File: src/rtl/seg_scan_pkg.sv
// Shared symbol codes, segment patterns and anode encodings for the
// seven-segment display capture/drive blocks.
package seg_scan_pkg;

  typedef logic [4:0] sym_t;

  localparam sym_t SYM_BLANK = 5'd0;
  localparam sym_t SYM_P     = 5'd17;
  localparam sym_t SYM_L     = 5'd18;
  localparam sym_t SYM_H     = 5'd19;
  localparam sym_t SYM_DASH  = 5'd20;
  localparam sym_t SYM_BAD   = 5'd31;

  // Active-low abcdefg patterns; bit6 = a, bit0 = g.
  localparam logic [6:0] SEG_OFF  = 7'b1111111;
  localparam logic [6:0] SEG_P    = 7'b0011000;
  localparam logic [6:0] SEG_L    = 7'b1110001;
  localparam logic [6:0] SEG_H    = 7'b1001000;
  localparam logic [6:0] SEG_DASH = 7'b1111110;

  // Entry n is the pattern for hex value n (symbol code n+1).
  localparam logic [15:0][6:0] SEG_HEX = {
    7'b0111000, 7'b0110000, 7'b1000010, 7'b0110001,
    7'b1100000, 7'b0001000, 7'b0000100, 7'b0000000,
    7'b0001111, 7'b0100000, 7'b0100100, 7'b1001100,
    7'b0000110, 7'b0010010, 7'b1001111, 7'b0000001
  };

  localparam logic [3:0] AN_D0   = 4'b1110;
  localparam logic [3:0] AN_D1   = 4'b1101;
  localparam logic [3:0] AN_D2   = 4'b1011;
  localparam logic [3:0] AN_D3   = 4'b0111;
  localparam logic [3:0] AN_IDLE = 4'b1111;

  function automatic logic an_one_cold(logic [3:0] an_n);
    return $countones(~an_n) == 1;
  endfunction

  function automatic logic [1:0] an_index(logic [3:0] an_n);
    logic [1:0] idx;
    idx = '0;
    for (int i = 0; i < 4; i++) if (!an_n[i]) idx = 2'(i);
    return idx;
  endfunction

endpackage

File: src/rtl/seg_scan_capture_if.sv
// Display lines into the capture block and reconstructed digits out.
// order_error exists only when SCAN_ORDER_CHECK_EN is defined.
interface seg_scan_capture_if;
  logic [3:0]  an_n;
  logic [6:0]  seg_n;
  logic [19:0] digits;
  logic        digits_valid;
  logic        update;
  logic        bad_pattern;
  logic        link_lost;
`ifdef SCAN_ORDER_CHECK_EN
  logic        order_error;
`endif

  modport master (
    output an_n, seg_n,
    input  digits, digits_valid, update, bad_pattern, link_lost
`ifdef SCAN_ORDER_CHECK_EN
    , input order_error
`endif
  );

  modport slave (
    input  an_n, seg_n,
    output digits, digits_valid, update, bad_pattern, link_lost
`ifdef SCAN_ORDER_CHECK_EN
    , output order_error
`endif
  );
endinterface

File: src/rtl/seg_symbol_decode.sv
// Combinational active-low segment pattern to game symbol code lookup.
module seg_symbol_decode
  import seg_scan_pkg::*;
(
  input  logic [6:0] seg_n_i,
  output sym_t       code_o,
  output logic       bad_o
);
  always_comb begin
    code_o = SYM_BAD;
    case (seg_n_i)
      SEG_OFF:  code_o = SYM_BLANK;
      SEG_P:    code_o = SYM_P;
      SEG_L:    code_o = SYM_L;
      SEG_H:    code_o = SYM_H;
      SEG_DASH: code_o = SYM_DASH;
      default:  code_o = SYM_BAD;
    endcase
    for (int h = 0; h < 16; h++)
      if (seg_n_i == SEG_HEX[h]) code_o = sym_t'(h + 1);
    bad_o = (code_o == SYM_BAD);
  end
endmodule

File: src/rtl/seg_scan_capture.sv
// Captures a scanning 4-digit seven-segment display back into symbol codes,
// with per-digit debounce and link timeout. Optional: SCAN_ORDER_CHECK_EN.
module seg_scan_capture
  import seg_scan_pkg::*;
#(
  parameter int SETTLE_CYCLES = 16,
  parameter int CONFIRM       = 3,
  parameter int TIMEOUT       = 1000000,
  parameter int CNT_W         = 20
) (
  input  logic               clk,
  input  logic               rst_n,
  seg_scan_capture_if.slave  bus
);
  localparam int         NUM_DIG = 4;
  localparam logic [2:0] CONF    = 3'(CONFIRM);

  logic [3:0]       an_s1_q, an_s2_q, an_prev_q;
  logic [6:0]       seg_s1_q, seg_s2_q;
  logic [CNT_W-1:0] dwell_q, dwell_d, to_q, to_d;
  logic             sample, expire;
  logic [1:0]       idx;
  sym_t             code;
  logic             code_bad;

  logic [NUM_DIG-1:0][4:0] cand_q, cand_d, com_q, com_d;
  logic [NUM_DIG-1:0][2:0] agree_q, agree_d;
  logic [NUM_DIG-1:0]      seen_q, seen_d;
  logic                    chg;
  logic                    link_lost_q, link_lost_d, update_q, update_d;

  seg_symbol_decode u_dec (.seg_n_i(seg_s2_q), .code_o(code), .bad_o(code_bad));

  assign idx = an_index(an_s2_q);

  // One sample per anode visit: dwell saturates past the settle point.
  always_comb begin
    dwell_d = dwell_q;
    if (an_s2_q != an_prev_q)      dwell_d = '0;
    else if (dwell_q != '1)        dwell_d = dwell_q + CNT_W'(1);
    sample = (an_s2_q == an_prev_q) && (dwell_q == CNT_W'(SETTLE_CYCLES - 1))
             && an_one_cold(an_s2_q);
    expire = !sample && (to_q == CNT_W'(TIMEOUT - 1));
    to_d   = sample ? '0 : (expire ? to_q : to_q + CNT_W'(1));
    link_lost_d = sample ? 1'b0 : (expire ? 1'b1 : link_lost_q);
  end

  always_comb begin
    cand_d  = cand_q;
    agree_d = agree_q;
    com_d   = com_q;
    seen_d  = seen_q;
    chg     = 1'b0;
    for (int i = 0; i < NUM_DIG; i++) begin
      if (sample && idx == 2'(i)) begin
        if (code == cand_q[i]) begin
          if (agree_q[i] != CONF) agree_d[i] = agree_q[i] + 3'd1;
        end else begin
          cand_d[i]  = code;
          agree_d[i] = 3'd1;
        end
        if (agree_d[i] == CONF) begin
          chg       = (com_q[i] != code);
          com_d[i]  = code;
          seen_d[i] = 1'b1;
        end
      end else if (expire) begin
        agree_d[i] = '0;
        seen_d[i]  = 1'b0;
      end
    end
    update_d = (chg && (&seen_q)) || ((&seen_d) && !(&seen_q));
  end

  always_ff @(posedge clk) begin
    if (!rst_n) begin
      an_s1_q     <= AN_IDLE;
      an_s2_q     <= AN_IDLE;
      an_prev_q   <= AN_IDLE;
      seg_s1_q    <= SEG_OFF;
      seg_s2_q    <= SEG_OFF;
      dwell_q     <= '0;
      to_q        <= '0;
      cand_q      <= '0;
      agree_q     <= '0;
      com_q       <= '0;
      seen_q      <= '0;
      link_lost_q <= 1'b0;
      update_q    <= 1'b0;
    end else begin
      an_s1_q     <= bus.an_n;
      an_s2_q     <= an_s1_q;
      an_prev_q   <= an_s2_q;
      seg_s1_q    <= bus.seg_n;
      seg_s2_q    <= seg_s1_q;
      dwell_q     <= dwell_d;
      to_q        <= to_d;
      cand_q      <= cand_d;
      agree_q     <= agree_d;
      com_q       <= com_d;
      seen_q      <= seen_d;
      link_lost_q <= link_lost_d;
      update_q    <= update_d;
    end
  end

  assign bus.digits       = com_q;
  assign bus.digits_valid = &seen_q;
  assign bus.update       = update_q;
  assign bus.bad_pattern  = sample && code_bad;
  assign bus.link_lost    = link_lost_q;

`ifdef SCAN_ORDER_CHECK_EN
  // Expected successor is idx+1 mod 4; resync to whatever was sampled.
  logic [1:0] last_q;
  logic       have_last_q;

  always_ff @(posedge clk) begin
    if (!rst_n) begin
      last_q      <= '0;
      have_last_q <= 1'b0;
    end else if (sample) begin
      last_q      <= idx;
      have_last_q <= 1'b1;
    end else if (expire) begin
      have_last_q <= 1'b0;
    end
  end

  assign bus.order_error = sample && have_last_q && (idx != last_q + 2'd1);
`endif
endmodule

File: src/flat_wrapper.sv
// flat-port wrapper written by rule: the top's interface ports become plain ports
module seg_scan_capture_flat import seg_scan_pkg::*;
#(
  parameter int SETTLE_CYCLES = 16,
  parameter int CONFIRM       = 3,
  parameter int TIMEOUT       = 1000000,
  parameter int CNT_W         = 20
)
  (clk, rst_n, bus_an_n, bus_seg_n, bus_digits, bus_digits_valid, bus_update, bus_bad_pattern, bus_link_lost);
  seg_scan_capture_if bus_i ();
  input  logic clk;
  input  logic rst_n;
  input wire logic [$bits(bus_i.an_n)-1:0] bus_an_n;
  input wire logic [$bits(bus_i.seg_n)-1:0] bus_seg_n;
  output wire logic [$bits(bus_i.digits)-1:0] bus_digits;
  output wire logic [$bits(bus_i.digits_valid)-1:0] bus_digits_valid;
  output wire logic [$bits(bus_i.update)-1:0] bus_update;
  output wire logic [$bits(bus_i.bad_pattern)-1:0] bus_bad_pattern;
  output wire logic [$bits(bus_i.link_lost)-1:0] bus_link_lost;
  assign bus_i.an_n = bus_an_n;
  assign bus_i.seg_n = bus_seg_n;
  assign bus_digits = bus_i.digits;
  assign bus_digits_valid = bus_i.digits_valid;
  assign bus_update = bus_i.update;
  assign bus_bad_pattern = bus_i.bad_pattern;
  assign bus_link_lost = bus_i.link_lost;
  seg_scan_capture #(.SETTLE_CYCLES(SETTLE_CYCLES), .CONFIRM(CONFIRM), .TIMEOUT(TIMEOUT), .CNT_W(CNT_W)) u_core (.clk(clk), .rst_n(rst_n), .bus(bus_i));
endmodule
File: config.mk
export PLATFORM = ihp-sg13g2
export DESIGN_NAME = seg_scan_capture_flat
export DESIGN_NICKNAME = d
export VERILOG_FILES = /design/src/rtl/seg_scan_pkg.sv /design/src/rtl/seg_scan_capture_if.sv /design/src/rtl/seg_symbol_decode.sv /design/src/rtl/seg_scan_capture.sv /design/src/flat_wrapper.sv
export SDC_FILE = /design/constraint.sdc
export NUM_CORES = 1
export LEC_CHECK = 0
export BUFFER_PORTS_ARGS = -buffer_cell sg13g2_buf_4
export CORE_ASPECT_RATIO = 0.7
export CORE_MARGIN = 20
export CORE_UTILIZATION = 46
export CTS_CLUSTER_SIZE = 4
export DETAILED_ROUTE_END_ITERATION = 16
export MAX_ROUTING_LAYER = Metal4
export PLACE_DENSITY = 0.73
export SYNTH_ARGS = -nofsm -noshare
export SYNTH_HDL_FRONTEND = slang
export SYNTH_SLANG_ARGS = --single-unit
File: constraint.sdc
create_clock -name clk -period 3.76 [get_ports clk]
set_input_delay 0.752 -clock clk [delete_from_list [all_inputs] [get_ports clk]]
set_output_delay 0.752 -clock clk [all_outputs]
set_load 0.005 [all_outputs]
File: ihp-sg13g2_excerpts/config.mk
# From ihp-sg13g2/config.mk (excerpt)
# A value set with ?= is a default, which the design's own settings replace.
export DONT_USE_CELLS += \
sg13g2_lgcp_1 \
sg13g2_sighold \
sg13g2_slgcp_1 \
sg13g2_dfrbp_2
export IO_PLACER_V ?= Metal2
export IO_PLACER_H ?= Metal3
export CORE_MARGIN ?= 17.5
export PLACE_DENSITY ?= 0.65
export MIN_ROUTING_LAYER    ?= Metal2
export MAX_ROUTING_LAYER    ?= Metal5
File: ihp-sg13g2_excerpts/tech.lef
# From ihp-sg13g2/lef/sg13g2_tech.lef (excerpt)
LAYER Metal1
  TYPE ROUTING ;
  DIRECTION HORIZONTAL ;
  PITCH 0.42 ;
  WIDTH 0.16 ;
END Metal1
LAYER Metal2
  TYPE ROUTING ;
  DIRECTION VERTICAL ;
  PITCH 0.48 ;
  WIDTH 0.20 ;
END Metal2
LAYER Metal3
  TYPE ROUTING ;
  DIRECTION HORIZONTAL ;
  PITCH 0.42 ;
  WIDTH 0.20 ;
END Metal3
LAYER Metal4
  TYPE ROUTING ;
  DIRECTION VERTICAL ;
  PITCH 0.48 ;
  WIDTH 0.20 ;
END Metal4
LAYER Metal5
  TYPE ROUTING ;
  DIRECTION HORIZONTAL ;
  PITCH 0.42 ;
  WIDTH 0.20 ;
END Metal5
# From ihp-sg13g2/lef/sg13g2_stdcell.lef (excerpt)
SITE CoreSite
  CLASS CORE ;
  SIZE 0.48 BY 3.78 ;
END CoreSite
File: ihp-sg13g2_excerpts/setRC.tcl
# From ihp-sg13g2/setRC.tcl (excerpt)
# Resistance in kohm and capacitance in pF, per um of wire. Final timing uses extracted values instead.
set_layer_rc -layer Metal2 -resistance 2.53519E-03 -capacitance 1.69121E-04
set_layer_rc -layer Metal3 -resistance 1.54329E-03 -capacitance 1.82832E-04
set_layer_rc -layer Metal4 -resistance 6.31424E-04 -capacitance 1.66454E-04
set_layer_rc -layer Metal5 -resistance 6.84051E-04 -capacitance 8.57431E-05
set_wire_rc -signal -resistance 2.07259E-03 -capacitance 1.73072E-04
set_wire_rc -clock -resistance 2.48603E-03 -capacitance 1.44812E-04
File: ihp-sg13g2_excerpts/cells.lib
/* An excerpt, not the whole library; the values are those that the flow read. It holds, for a
   selection of cell families, the type with the most total area after synthesis of the first run.
   It also covers part of the worst setup path after layout of the first run. Some of that path's
   arcs have their delay table, with only the index points near the path's slews and loads. Of an
   arc's conditions, only those that set its delay on the path are kept. Other cells, attributes and
   tables are omitted. */
/* ihp-sg13g2/lib/sg13g2_stdcell_typ_1p20V_25C.lib */
library (sg13g2_stdcell_typ_1p20V_25C) {
  delay_model : table_lookup;
  capacitive_load_unit (1,pf);
  leakage_power_unit : "1pW";
  time_unit : "1ns";
  voltage_unit : "1V";
  nom_temperature : 25;
  nom_voltage : 1.2;
  operating_conditions (sg13g2_stdcell_typ_1p20V_25C) {
    process : 1;
    temperature : 25;
    voltage : 1.2;
  }
  lu_table_template (TIMING_DELAY_7x7ds1) {
    variable_1 : input_net_transition;
    variable_2 : total_output_net_capacitance;
  }
  cell (sg13g2_a21o_1) {
    area : 12.7008;
    pin (X) {
      direction : "output";
      function : "((A1*A2)+B1)";
      timing () {
        related_pin : "B1";
        timing_sense : positive_unate;
        timing_type : combinational;
        when : "(A1 * !A2)";
        cell_rise (TIMING_DELAY_7x7ds1) {
          index_1 ("0.6408, 1.263");
          index_2 ("0.001, 0.0234");
          values ( \
            "0.178423, 0.263195", \
            "0.22932, 0.331993" \
          );
        }
      }
    }
    pin (A1) {
      direction : "input";
      capacitance : 0.00271758;
      rise_capacitance : 0.00270998;
      fall_capacitance : 0.00272519;
    }
    pin (A2) {
      direction : "input";
      capacitance : 0.00280734;
      rise_capacitance : 0.00285139;
      fall_capacitance : 0.00276328;
    }
    pin (B1) {
      direction : "input";
      capacitance : 0.00263163;
      rise_capacitance : 0.00269596;
      fall_capacitance : 0.00256731;
    }
  }
  cell (sg13g2_and3_2) {
    area : 12.7008;
    pin (X) {
      direction : "output";
      function : "(A*B*C)";
      timing () {
        related_pin : "C";
        timing_sense : positive_unate;
        timing_type : combinational;
        cell_fall (TIMING_DELAY_7x7ds1) {
          index_1 ("0.0186, 0.0966");
          index_2 ("0.001, 0.0468, 0.078");
          values ( \
            "0.0819688, 0.148998, 0.184927", \
            "0.122864, 0.19063, 0.226637" \
          );
        }
      }
    }
    pin (A) {
      direction : "input";
      capacitance : 0.00255446;
      rise_capacitance : 0.00255073;
      fall_capacitance : 0.00255819;
    }
    pin (B) {
      direction : "input";
      capacitance : 0.00252396;
      rise_capacitance : 0.00257083;
      fall_capacitance : 0.00247709;
    }
    pin (C) {
      direction : "input";
      capacitance : 0.00252784;
      rise_capacitance : 0.00258596;
      fall_capacitance : 0.00246972;
    }
  }
  cell (sg13g2_dfrbpq_1) {
    area : 48.9888;
    cell_leakage_power : 510.516;
    pin (Q) {
      direction : "output";
      function : "IQ";
    }
    pin (CLK) {
      direction : "input";
      capacitance : 0.00276968;
      rise_capacitance : 0.00296935;
      fall_capacitance : 0.00253673;
    }
    pin (D) {
      direction : "input";
      capacitance : 0.00141962;
      rise_capacitance : 0.00140953;
      fall_capacitance : 0.00142972;
    }
    pin (RESET_B) {
      direction : "input";
      capacitance : 0.00508666;
      rise_capacitance : 0.00509659;
      fall_capacitance : 0.00507838;
    }
    ff (IQ,IQN) {
      clear : "RESET_B'";
      clocked_on : "CLK";
      next_state : "D";
    }
  }
  cell (sg13g2_nand3_1) {
    area : 9.072;
    pin (Y) {
      direction : "output";
      function : "!(A*B*C)";
      timing () {
        related_pin : "A";
        timing_sense : negative_unate;
        timing_type : combinational;
        cell_fall (TIMING_DELAY_7x7ds1) {
          index_1 ("0.0966, 0.174");
          index_2 ("0.001, 0.0234");
          values ( \
            "0.0694206, 0.217081", \
            "0.0856332, 0.252329" \
          );
        }
      }
    }
    pin (A) {
      direction : "input";
      capacitance : 0.00287977;
      rise_capacitance : 0.00291574;
      fall_capacitance : 0.0028438;
    }
    pin (B) {
      direction : "input";
      capacitance : 0.00300949;
      rise_capacitance : 0.00311491;
      fall_capacitance : 0.00290407;
    }
    pin (C) {
      direction : "input";
      capacitance : 0.00297917;
      rise_capacitance : 0.00310025;
      fall_capacitance : 0.00285809;
    }
  }
  cell (sg13g2_nor2_1) {
    area : 7.2576;
    cell_leakage_power : 82.9235;
    pin (Y) {
      direction : "output";
      function : "!(A+B)";
    }
    pin (A) {
      direction : "input";
      capacitance : 0.00304068;
      rise_capacitance : 0.00301218;
      fall_capacitance : 0.00306918;
    }
    pin (B) {
      direction : "input";
      capacitance : 0.00291906;
      rise_capacitance : 0.00299277;
      fall_capacitance : 0.00284534;
    }
  }
  cell (sg13g2_o21ai_1) {
    area : 9.072;
    pin (Y) {
      direction : "output";
      function : "!((A1+A2)*B1)";
      timing () {
        related_pin : "B1";
        timing_sense : negative_unate;
        timing_type : combinational;
        when : "(!A1 * A2)";
        cell_rise (TIMING_DELAY_7x7ds1) {
          index_1 ("0.0186, 0.0966");
          index_2 ("0.001, 0.0234");
          values ( \
            "0.0262113, 0.103863", \
            "0.049992, 0.147256" \
          );
        }
      }
    }
    pin (A1) {
      direction : "input";
      capacitance : 0.00337155;
      rise_capacitance : 0.00346418;
      fall_capacitance : 0.00327892;
    }
    pin (A2) {
      direction : "input";
      capacitance : 0.0033406;
      rise_capacitance : 0.00352754;
      fall_capacitance : 0.00315366;
    }
    pin (B1) {
      direction : "input";
      capacitance : 0.00320963;
      rise_capacitance : 0.00329962;
      fall_capacitance : 0.00311964;
    }
  }
  cell (sg13g2_xor2_1) {
    area : 14.5152;
    cell_leakage_power : 184.817;
    pin (X) {
      direction : "output";
      function : "(A^B)";
      timing () {
        related_pin : "B";
        timing_sense : non_unate;
        timing_type : combinational;
        cell_fall (TIMING_DELAY_7x7ds1) {
          index_1 ("0.3294, 0.6408");
          index_2 ("0.001, 0.0234");
          values ( \
            "0.112062, 0.271723", \
            "0.147339, 0.359064" \
          );
        }
      }
    }
    pin (A) {
      direction : "input";
      capacitance : 0.00574527;
      rise_capacitance : 0.00581365;
      fall_capacitance : 0.00567688;
    }
    pin (B) {
      direction : "input";
      capacitance : 0.00513561;
      rise_capacitance : 0.00521677;
      fall_capacitance : 0.00505445;
    }
  }
}
The excerpt's cells in the synthesized netlist of the first run:

Instances and area
* dfrbpq_1: number 124, area of all instances 6074.6 sq um
* xor2_1: number 43, area of all instances 624.2 sq um
* nor2_1: number 77, area of all instances 558.8 sq um
* nand3_1: number 32, area of all instances 290.3 sq um
* o21ai_1: number 17, area of all instances 154.2 sq um
* a21o_1: number 3, area of all instances 38.1 sq um
* and3_2: number 2, area of all instances 25.4 sq um
* types not in the excerpt (31): number 453, area of all instances 4669.9 sq um
* all cells: number 751, area of all instances 12435.6 sq um

Slew, load and delay along the final worst setup path of the first run:

Extracted parasitics: loads include the wires, and delays are computed at the effective capacitance, not at the whole load.

* path type: reg2reg
* clock arrival at the launching flip-flop: 0.3628 ns

Arcs
* dfrbpq_1: arc CLK -> Q, edges rise -> fall, wire delay to the input 0.0000 ns, slew at the input 0.0219 ns, fanout 2, load 0.0085 pF, arc delay 0.1741 ns, arrival at the output 0.5369 ns
* buf_1: arc A -> X, edges fall -> fall, wire delay to the input 0.0001 ns, slew at the input 0.0349 ns, fanout 8, load 0.0342 pF, arc delay 0.1389 ns, arrival at the output 0.6759 ns
* buf_1: arc A -> X, edges fall -> fall, wire delay to the input 0.0004 ns, slew at the input 0.1112 ns, fanout 8, load 0.0306 pF, arc delay 0.1621 ns, arrival at the output 0.8384 ns
* and2_1: arc B -> X, edges fall -> fall, wire delay to the input 0.0003 ns, slew at the input 0.1010 ns, fanout 4, load 0.0164 pF, arc delay 0.1382 ns, arrival at the output 0.9769 ns
* and3_2: arc C -> X, edges fall -> fall, wire delay to the input 0.0002 ns, slew at the input 0.0607 ns, fanout 3, load 0.0115 pF, arc delay 0.1194 ns, arrival at the output 1.0965 ns
* a221oi_1: arc A2 -> Y, edges fall -> rise, wire delay to the input 0.0001 ns, slew at the input 0.0343 ns, fanout 2, load 0.0080 pF, arc delay 0.1870 ns, arrival at the output 1.2836 ns
* nand3_1: arc A -> Y, edges rise -> fall, wire delay to the input 0.0001 ns, slew at the input 0.1643 ns, fanout 4, load 0.0182 pF, arc delay 0.2098 ns, arrival at the output 1.4935 ns
* nor2_1: arc A -> Y, edges fall -> rise, wire delay to the input 0.0002 ns, slew at the input 0.1868 ns, fanout 6, load 0.0493 pF, arc delay 0.3858 ns, arrival at the output 1.8795 ns
* xor2_1: arc B -> X, edges rise -> fall, wire delay to the input 0.0004 ns, slew at the input 0.4151 ns, fanout 3, load 0.0126 pF, arc delay 0.2116 ns, arrival at the output 2.0916 ns
* nor4_1: arc C -> Y, edges fall -> rise, wire delay to the input 0.0001 ns, slew at the input 0.1548 ns, fanout 7, load 0.0488 pF, arc delay 0.7072 ns, arrival at the output 2.7989 ns
* a21o_1: arc B1 -> X, edges rise -> rise, wire delay to the input 0.0020 ns, slew at the input 0.8435 ns, fanout 2, load 0.0074 pF, arc delay 0.2211 ns, arrival at the output 3.0219 ns
* nand4_1: arc C -> Y, edges rise -> fall, wire delay to the input 0.0000 ns, slew at the input 0.0671 ns, fanout 1, load 0.0049 pF, arc delay 0.1262 ns, arrival at the output 3.1482 ns
* o21ai_1: arc B1 -> Y, edges fall -> rise, wire delay to the input 0.0000 ns, slew at the input 0.0945 ns, fanout 1, load 0.0037 pF, arc delay 0.0609 ns, arrival at the output 3.2092 ns

* data arrival time: 3.2092 ns
* required time: 3.9898 ns
* path slack: 0.7806 ns

==> results.md, run 1 <==
- Outcome: finished, violations left
- Violated checks: max-fanout violations
- Switching part of the total: 16.4%
- Slew Limit Headroom: 66.4%
- Initial DRC Count: 224
- Slowest stage delay, CP: 0.71 ns
- Post-CTS Setup Repair Bufs: 0
- Die Width: 237 µm
- CORE AREA: 26000 µm²
- Setup_tns: 0 ns
- Distinct cells, synth: 38
- Power share of the sequential group: 48.3%
- Int Pwr: 0.00309 W
- Clock share of power: 47.5%
- Fmax: 0.336 GHz
- RSZ-0062 raised after global routing: no
- Post-CTS Resized: 0
- Worst Reg-to-Reg Cells: 12
- Port Buffer Count: 36
- # IOs: 37
- Count of final setup violators: 0
- GP Congestion: 0.603
- Mapped Avg Cell Area: 16.6 µm²
- # clock sinks: 124
- Sequential cell area: 6070 µm²
- Post-route clock period utilization: 79.2%
- Share of cells above drive strength 1: 9.93%
- Clk Tree Root Cell: buf_8
- Drt pass-1 iters: 4
- #FFs+latches synth: 124
- Chip height: 178 µm
- Power per Cell Area: 247 nW/µm²
- Worst-path fanout max: 8
- Synth area leader: dfrbpq_1
- Final Hold Fails: 0
- Hold WC Path Type: flop to flop
- Die area: 42000 µm²
- H-Tree Depth: 5
- Max-cap viol count: 0
- Post-route minimum period: 2.98 ns
- Crit. End Element: flop
- Synth Flop Type: dfrbpq_1
- YS warnings: 1
- Finished Core Util: 57.7%
- Post-DP HPWL: 16100 µm
- Area occupied by multi-input gates: 5550 µm²
- Clock Pin Slew Worst Setup and Hold Paths: 0.02 ns
- Crit path max-delay family: simple AND/OR/NAND/NOR gates
- CTS tree: done
- Largest net degree at the start of global routing: 17
- Vias: 5364
- Worst clock skew: 0.00535 ns
- Register area share after synthesis: 48.8%
- Setup crit start kind: flop
- Post-route DRC: 0
- WP buf/inv: 2
- Beginning of the worst hold path: u_core.an_s1_q[2]
- Area fraction of the dominant cell type after synthesis: 48.8%
- Critical path, cell by cell: buf_1 -> buf_1 -> and2_1 -> and3_2 -> a221oi_1 -> nand3_1 -> nor2_1 -> xor2_1 -> nor4_1 -> a21o_1 -> nand4_1 -> o21ai_1
- TAP cells: 0
- Deepest clock path buffer count: 3
- Worst hold stages: 1
- Initial antenna violation count: 0
- WP data required: 3.99 ns
- Critical path type: flop to flop
- GRT Overall Usage: 9.65%
- Antenna Cells: 0
- Maximum vdd ir drop: 0.00765 V
- Measured slew at the worst slew-check pin: 0.844 ns
- Row count: 35
- Worst Hold End: u_core.an_s2_q[2]
- Reg2reg end: u_core.bus.update
- Routed WL per cell: 22.7 µm
- Worst reg-to-reg setup slack: 0.78 ns
- Starting Density: 47.9%
- Mapped Cells: 751
- Fill count: 1378
- Grt total ovfl: 0
- Switching pwr: 0.000605 W
- Vias in the first global route: 5532
- Combinational fraction of design power: 4.3%
- Placed cell areas: 13500 µm²
- Post-route insts no fill: 947
- Cell mode on critical path: buf_1
- Max-fanout violation count: 1
- Placed insts: 894
- First-pass GRT wire length: 34600 µm
- Leak: 777 nW
- CTS Hold Bufs: 0
- Post-DRT Antenna Nets: 0
- Top post-synthesis cells by area: dfrbpq_1 49%, xor2_1 5.0%, nor2_1 4.5%, nand2_1 4.2%, xnor2_1 3.9%
- Worst r2r src: u_core.seg_s2_q[4]
- Max Slew Vio Count: 0
- Worst skew pair latency: 0.36 ns
- Area Overhead vs Synth: 20.5%
- CP max stage cell: nor4_1
- Final net count: 958
- Final wirelength: 21500 µm
- CP Data Arrival Time: 3.21 ns
- Post-layout instance area: 15000 µm²
- Cell Area, Synth: 12400 µm²
- CTS buffer count: 49
- Via density per instance: 5.66
layer usage:
layer   vias up  wire length, µm  track usage [%]
Metal5        -                0                -
Metal1     2885                -                -
Metal2     2378            10700             15.5
Metal4        0              411           0.0420
Metal3      101            10300             12.6
layout by cell type (no fill, tap or decap), types with 2 or more instances in the layout:
| cell | instances |
|---|---|
| mux2_1 | 16 |
| inv_1 | 24 |
| buf_8 | 33 |
| and2_1 | 34 |
| or3_1 | 4 |
| nor2b_1 | 11 |
| nand3b_1 | 6 |
| and4_1 | 9 |
| nor3_2 | 2 |
| nor4_1 | 19 |
| or4_1 | 4 |
| tiehi | 124 |
| a21o_1 | 3 |
| nor3_1 | 24 |
| and3_1 | 5 |
| buf_16 | 16 |
| xnor2_1 | 33 |
| a21oi_1 | 51 |
| xor2_1 | 43 |
| buf_1 | 42 |
| nand2b_1 | 38 |
| nor2_1 | 77 |
| buf_4 | 36 |
| a22oi_1 | 9 |
| o21ai_1 | 17 |
| nand2_1 | 72 |
| nand3_1 | 32 |
| a221oi_1 | 3 |
| or2_1 | 10 |
| nand4_1 | 19 |
| dfrbpq_1 | 124 |
| and3_2 | 2 |
kinds of logic after synthesis:
group,count (synthesis),share of synthesized area (%)
flip-flops,124,48.8
XOR/XNOR,76,8.87
other,1,0.0584
AND/OR/NAND/NOR,371,26.8
AO/OA/AOI/OAI,85,6.64
multiplexers,16,2.33
buffers and inverters,78,6.48
synthesized netlist by cell type, types with 3 or more instances:
master,count
a21o_1,3
and3_1,5
dfrbpq_1,124
or3_1,4
a22oi_1,9
inv_1,20
nand4_1,19
xnor2_1,33
nand3b_1,6
mux2_1,16
or4_1,4
nand3_1,32
nor3_1,24
buf_4,3
nor4_1,19
xor2_1,43
a221oi_1,3
buf_8,10
nor2_1,77
nor2b_1,11
and2_1,34
or2_1,10
buf_1,35
nand2b_1,38
and4_1,9
o21ai_1,17
a21oi_1,51
nand2_1,72
buf_2,8
layout make-up:
type	count	area share [%]
tie cells	124	6.01
multi-input cells	548	37.0
clock inverters	4	0.145
repair buffers	78	5.52
flip-flops and latches	124	40.5
clock buffers	49	10.0
inverters	20	0.726
registers in the layout, summed over array words and instances (netlist names):
signal,flops
u_core.agree_q,12
u_core.an_prev_q,4
u_core.an_s1_q,4
u_core.an_s2_q,4
u_core.bus.digits,20
u_core.bus.link_lost,1
u_core.bus.update,1
u_core.cand_q,20
u_core.dwell_q,20
u_core.seen_q,4
u_core.seg_s1_q,7
u_core.seg_s2_q,7
u_core.to_q,20
metrics by stage:
step	hold WS [ns]	setup WS (ns)	total power [W]
global route	0.268	0.493	0.00379
detailed placement	0.255	0.873	0.00195
CTS	0.260	0.785	0.00371
global placement	0.256	1.05	0.00195
finish	0.260	0.781	0.00370
floorplan	0.253	1.66	0.00193
how the worst max path moves through the flow:
stage,from,end,cells past startpoint
final,u_core.seg_s2_q[4],u_core.bus.update,12
after global routing,u_core.seg_s2_q[3],u_core.bus.update,11
after CTS,u_core.seg_s2_q[0],bus_bad_pattern,10
after detailed placement,u_core.seg_s2_q[3],u_core.bus.update,11
after global placement,u_core.seg_s2_q[3],u_core.bus.update,11
after floorplan,u_core.seg_s2_q[5],bus_bad_pattern,11
power groups by stage:
stage          Sequential, W  Combinational, W  Clock (W)
3_3_place_gp         0.00180          0.000149          0
6_report             0.00179          0.000158    0.00176
3_5_place_dp         0.00180          0.000151          0
2_1_floorplan        0.00180          0.000130          0
4_1_cts              0.00179          0.000153    0.00177
5_1_grt              0.00179          0.000174    0.00183
No activity file was read; power rests on OpenSTA's default activity.
==> run 2, diff against run 1 <==
--- a/config.mk
+++ b/config.mk
@@ -12,7 +12,7 @@
 export CTS_CLUSTER_SIZE = 4
 export DETAILED_ROUTE_END_ITERATION = 16
 export MAX_ROUTING_LAYER = Metal4
-export PLACE_DENSITY = 0.73
+export PLACE_DENSITY = 0.76
 export SYNTH_ARGS = -nofsm -noshare
 export SYNTH_HDL_FRONTEND = slang
 export SYNTH_SLANG_ARGS = --single-unit
==> constraint.sdc (replaced) <==
create_clock -name clk -period 2.42 [get_ports clk]
set_input_delay 0.484 -clock clk [delete_from_list [all_inputs] [get_ports clk]]
set_output_delay 0.484 -clock clk [all_outputs]
set_load 0.005 [all_outputs]
==> results.md, run 2 (synthesis gave the netlist of run 1 again) <==
- Worst Reg-to-Reg Cells: 13
- CORE AREA: 26000 µm²
- GP Congestion: 0.622
- Finished Core Util: 58.5%
- Post-DRT Antenna Nets: 0
- Violated checks: max-fanout violations
- Leak: 765 nW
- Commonest non-fill, non-tap cell in the layout: tiehi
- WP data required: 1.94 ns
- Routed WL per cell: 22.5 µm
- Measured slew at the worst slew-check pin: 0.344 ns
- Worst hold stages: 1
- Critical path type: flop to output port
- Via density per instance: 5.57
- GRT Overall Usage: 9.69%
- Max-cap viol count: 0
- CTS buffer count: 49
- Final Hold Fails: 0
- # clock sinks: 124
- Post-route insts no fill: 965
- Final net count: 976
- WL Metal2: 10500 µm
- Outcome: finished, violations left
- Hold Slack: 0.263 ns
- First-pass GRT wire length: 34900 µm
- Slowest stage delay, CP: 0.22 ns
- Worst clock skew: 0.00857 ns
- Count of final setup violators: 0
- Critical path, cell by cell: buf_2 -> inv_1 -> nor3_1 -> a221oi_1 -> nand4_1 -> buf_2 -> buf_2 -> nor4_2 -> buf_4
- RSZ-0062 raised after global routing: yes
- Fill count: 1373
- Vias: 5374
- Worst reg-to-reg setup slack: 0.13 ns
- Die Width: 237 µm
- Fmax: 0.433 GHz
- Largest net degree at the start of global routing: 17
- Beginning of the worst hold path: u_core.an_s1_q[1]
- Post-route clock period utilization: 95.4%
- H-Tree Depth: 5
- Share of cells above drive strength 1: 12.0%
- Initial DRC Count: 260
- Die area: 42000 µm²
- Power per Cell Area: 379 nW/µm²
- Crit. End Element: output port
- Port Buffer Count: 36
- TAP cells: 0
- CTS tree: done
- Worst Hold End: u_core.an_s2_q[1]
- Grt total ovfl: 0
- Metal4 WL: 443 µm
- Drt pass-1 iters: 4
- Worst skew pair latency: 0.36 ns
- Clk Tree Root Cell: buf_8
- Deepest clock path buffer count: 3
- Area Overhead vs Synth: 22.1%
- Worst-path fanout max: 8
- Hold WC Path Type: flop to flop
- # IOs: 37
- Clock Pin Slew Worst Setup and Hold Paths: 0.02 ns
- Starting Density: 47.9%
- Setup crit start kind: flop
- Row count: 35
- WP buf/inv: 5
- CP Data Arrival Time: 1.82 ns
- CP max stage cell: dfrbpq_1
- Cell mode on critical path: buf_2
- Max Slew Vio Count: 0
- Reg2reg end: u_core.bus.digits[10]
- Antenna Cells: 0
- Vias in the first global route: 5651
- Crit path max-delay family: buffers and inverters
- Slew Limit Headroom: 86.3%
- Maximum vdd ir drop: 0.0135 V
- Top routing layer in use: Metal4
- Max-fanout violation count: 1
- Post-route DRC: 0
- Initial antenna violation count: 0
- Worst r2r src: u_core.seg_s2_q[1]
- Chip height: 178 µm
- Post-route minimum period: 2.31 ns
- Post-DP HPWL: 16500 µm
- Total power: 0.00576 W
- DR WL Metal3: 10800 µm
- Final wirelength: 21700 µm
- Placed insts: 905
- Most frequent cells in the layout: 124 x tiehi, 123 x dfrbpq_1, 75 x nor2_1
-- run 2: how the worst max path moves through the flow --
| stage | cells after the start | from | endpoint |
|---|---|---|---|
| CTS | 9 | u_core.seg_s2_q[5] | bus_bad_pattern |
| finish | 9 | u_core.seg_s2_q[5] | bus_bad_pattern |
| floorplan | 13 | u_core.seg_s2_q[0] | u_core.bus.update |
| global placement | 12 | u_core.seg_s2_q[6] | u_core.bus.digits[14] |
| global route | 13 | u_core.seg_s2_q[2] | u_core.bus.update |
| detailed placement | 12 | u_core.seg_s2_q[6] | u_core.bus.digits[10] |
-- run 2: what timing repair did --
| action | 4_1_cts | 5_1_grt |
|---|---|---|
| gates resized for setup | 3 | 14 |
| setup buffers | 0 | 7 |
| hold buffers | 0 | 0 |
| pin swaps | 1 | 7 |
| endpoints found under the setup margin | 1 | 25 |
| hold endpoints to repair | 0 | 0 |
-- run 2: power breakdown --
| group | internal, W | switching [W] |
|---|---|---|
| clock | 0.00196 | 0.000769 |
| combinational | 0.0000929 | 0.000165 |
| sequential | 0.00276 | 0.0000120 |
-- run 2: cell type report --
| cell class | instances | area (µm²) | share of cell area (%) |
|---|---|---|---|
| flip-flops and latches | 124 | 6080 | 40.0 |
| multi-input cells | 548 | 5590 | 36.8 |
| clock buffers | 49 | 1500 | 9.90 |
| repair buffers | 96 | 989 | 6.51 |
| tie cells | 124 | 900 | 5.93 |
| inverters | 20 | 109 | 0.717 |
| clock inverters | 4 | 21.8 | 0.143 |
-- run 2: routing by layer --
metal / global-route usage (%) / vias to the layer above
Metal1: - / 2923
Metal5: - / -
Metal4: 0.0420 / 0
Metal3: 12.8 / 108
Metal2: 15.3 / 2343
-- run 2: through the flow --
step                worst slack [ns]  instance area [µm²]  TNS [ns]
floorplan                      0.514                13300         0
global placement               0.140                13500         0
detailed placement            0.0562                13500         0
CTS                          0.00748                15100         0
global route                 -0.0252                15200   -0.0341
finish                         0.112                15200         0
==> run 3, diff against run 2 <==
--- a/config.mk
+++ b/config.mk
@@ -12,7 +12,7 @@
 export CTS_CLUSTER_SIZE = 4
 export DETAILED_ROUTE_END_ITERATION = 16
 export MAX_ROUTING_LAYER = Metal4
-export PLACE_DENSITY = 0.76
+export PLACE_DENSITY = 0.73
 export SYNTH_ARGS = -nofsm -noshare
 export SYNTH_HDL_FRONTEND = slang
 export SYNTH_SLANG_ARGS = --single-unit
==> constraint.sdc (replaced) <==
create_clock -name clk -period 2.15 [get_ports clk]
set_input_delay 0.43 -clock clk [delete_from_list [all_inputs] [get_ports clk]]
set_output_delay 0.43 -clock clk [all_outputs]
set_load 0.005 [all_outputs]
==> results.md, run 3 (synthesis gave the netlist of run 1 again) <==
- Final wirelength: 22400 µm
- Total power: 0.00653 W
- Chip height: 178 µm
- Setup WS post-layout: 0.0337 ns
- Combinational fraction of design power: 5.0%
- Hold Slack: 0.222 ns
- Die area: 42000 µm²
- Port Buffer Count: 36
- Area Overhead vs Synth: 25.3%
- CORE AREA: 26000 µm²
- Clock share of power: 47.1%
- Final Hold Fails: 0
- Routed WL per cell: 22.6 µm
- Fill count: 1335
- First-pass GRT wire length: 35700 µm
- Switching part of the total: 16.6%
- RSZ-0062 raised after global routing: yes
- H-Tree Depth: 5
- Critical path, cell by cell: buf_1 -> or2_2 -> nor3_2 -> a221oi_1 -> nand4_1 -> buf_2 -> buf_8 -> nor4_2 -> buf_4
- CP Data Arrival Time: 1.69 ns
- Setup crit start kind: flop
- Deepest clock path buffer count: 3
- Slew Limit Headroom: 86.8%
- Drt pass-1 iters: 4
- Crit path max-delay family: simple AND/OR/NAND/NOR gates
- Post-DP HPWL: 16200 µm
- Measured slew at the worst slew-check pin: 0.331 ns
- Worst clock skew: 0.00856 ns
- Grt total ovfl: 0
- Crit. End Element: output port
- Outcome: finished, violations left
- Vias: 5474
- Vias in the first global route: 5767
- Worst hold stages: 2
- TAP cells: 0
- # clock sinks: 124
- Maximum vdd ir drop: 0.00744 V
- GRT Overall Usage: 9.95%
- Count of final setup violators: 0
- Largest net degree at the start of global routing: 17
- Critical path type: flop to output port
- Max-cap viol count: 0
- Post-DRT Antenna Nets: 0
- Max Slew Vio Count: 0
- Max-fanout violation count: 1
- CP max stage cell: dfrbpq_2
- Worst skew pair latency: 0.36 ns
- Slowest stage delay, CP: 0.21 ns
- Share of cells above drive strength 1: 14.7%
- Die Width: 237 µm
- Power per Cell Area: 419 nW/µm²
- Power share of the sequential group: 47.9%
- Dpl ws: 0.0571 ns
- Commonest non-fill, non-tap cell in the layout: tiehi
- WP buf/inv: 4
- # IOs: 37
- Initial DRC Count: 296
- Final net count: 1001
- GP Congestion: 0.618
- Worst-path fanout max: 5
- CTS buffer count: 49
- Fmax: 0.473 GHz
- WP data required: 1.72 ns
- Initial antenna violation count: 0
- Starting Density: 47.9%
- Via density per instance: 5.53
- Setup_tns: 0 ns
- Clk Tree Root Cell: buf_8
- Row count: 35
- Finished Core Util: 60.0%
- Worst Reg-to-Reg Cells: 14
- Violated checks: max-fanout violations
- Switching pwr: 0.00108 W
- Critical path depth: 9
- Antenna Cells: 0
- Leak: 750 nW
- Int Pwr: 0.00545 W
- Post-route clock period utilization: 98.4%
- Hold WC Path Type: input pin to flop
- Clock Pin Slew Worst Setup and Hold Paths: 0.02 ns
- Post-route DRC: 0
- CTS tree: done
- Most frequent cells in the layout: 124 x tiehi, 116 x dfrbpq_1, 74 x nor2_1
- Post-route minimum period: 2.12 ns
## run 3: cell count changes in the layout (fill, tap and decap cells not counted), sizes merged
cell  before  now
buf      145  170
## run 3: repair_timing
item | in CTS | in global routing
setup endpoints to repair | 1 | 33
pin swaps | 7 | 15
hold buffers | 0 | 0
resized for setup | 18 | 25
setup buffers | 4 | 13
## run 3: per-layer routing
layer	track usage (%)	wire length, µm	vias to the layer above
Metal5	-	0	-
Metal4	0.0735	546	0
Metal3	13.0	10700	111
Metal2	15.9	11100	2392
Metal1	-	-	2971
## run 3: worst paths after layout
kind                      startpoint                end  slack, ns
hold reg to reg    u_core.an_s1_q[3]  u_core.an_s2_q[3]       0.26
hold / removal           bus_an_n[3]  u_core.an_s1_q[3]       0.22
setup reg to reg  u_core.seg_s2_q[3]  u_core.bus.update       0.07
setup / recovery  u_core.seg_s2_q[4]    bus_bad_pattern       0.03
## run 3: power by group through the flow
stage,registers (W),logic (W),clock network (W)
after floorplan,0.00314,0.000228,0
after global placement,0.00315,0.000284,0
after CTS,0.00313,0.000297,0.00312
final,0.00313,0.000324,0.00308
after global routing,0.00313,0.000355,0.00323
after detailed placement,0.00315,0.000285,0
## run 3: cell type report
class,count,area [µm²],area share [%]
Sequential cell,124,6090,39.1
Timing Repair Buffer,121,1300,8.34
Tie cell,124,900,5.78
Inverter,20,109,0.699
Clock buffer,49,1500,9.66
Multi-Input combinational cell,548,5650,36.3
Clock inverter,4,21.8,0.140
## run 3: per-stage QoR
| stage | instance area (µm²) | std cells |
|---|---|---|
| final | 15600 | 990 |
| after global routing | 15600 | 990 |
| after CTS | 15400 | 977 |
| after detailed placement | 13700 | 920 |
| after global placement | 13700 | 920 |
| after floorplan | 13300 | 874 |
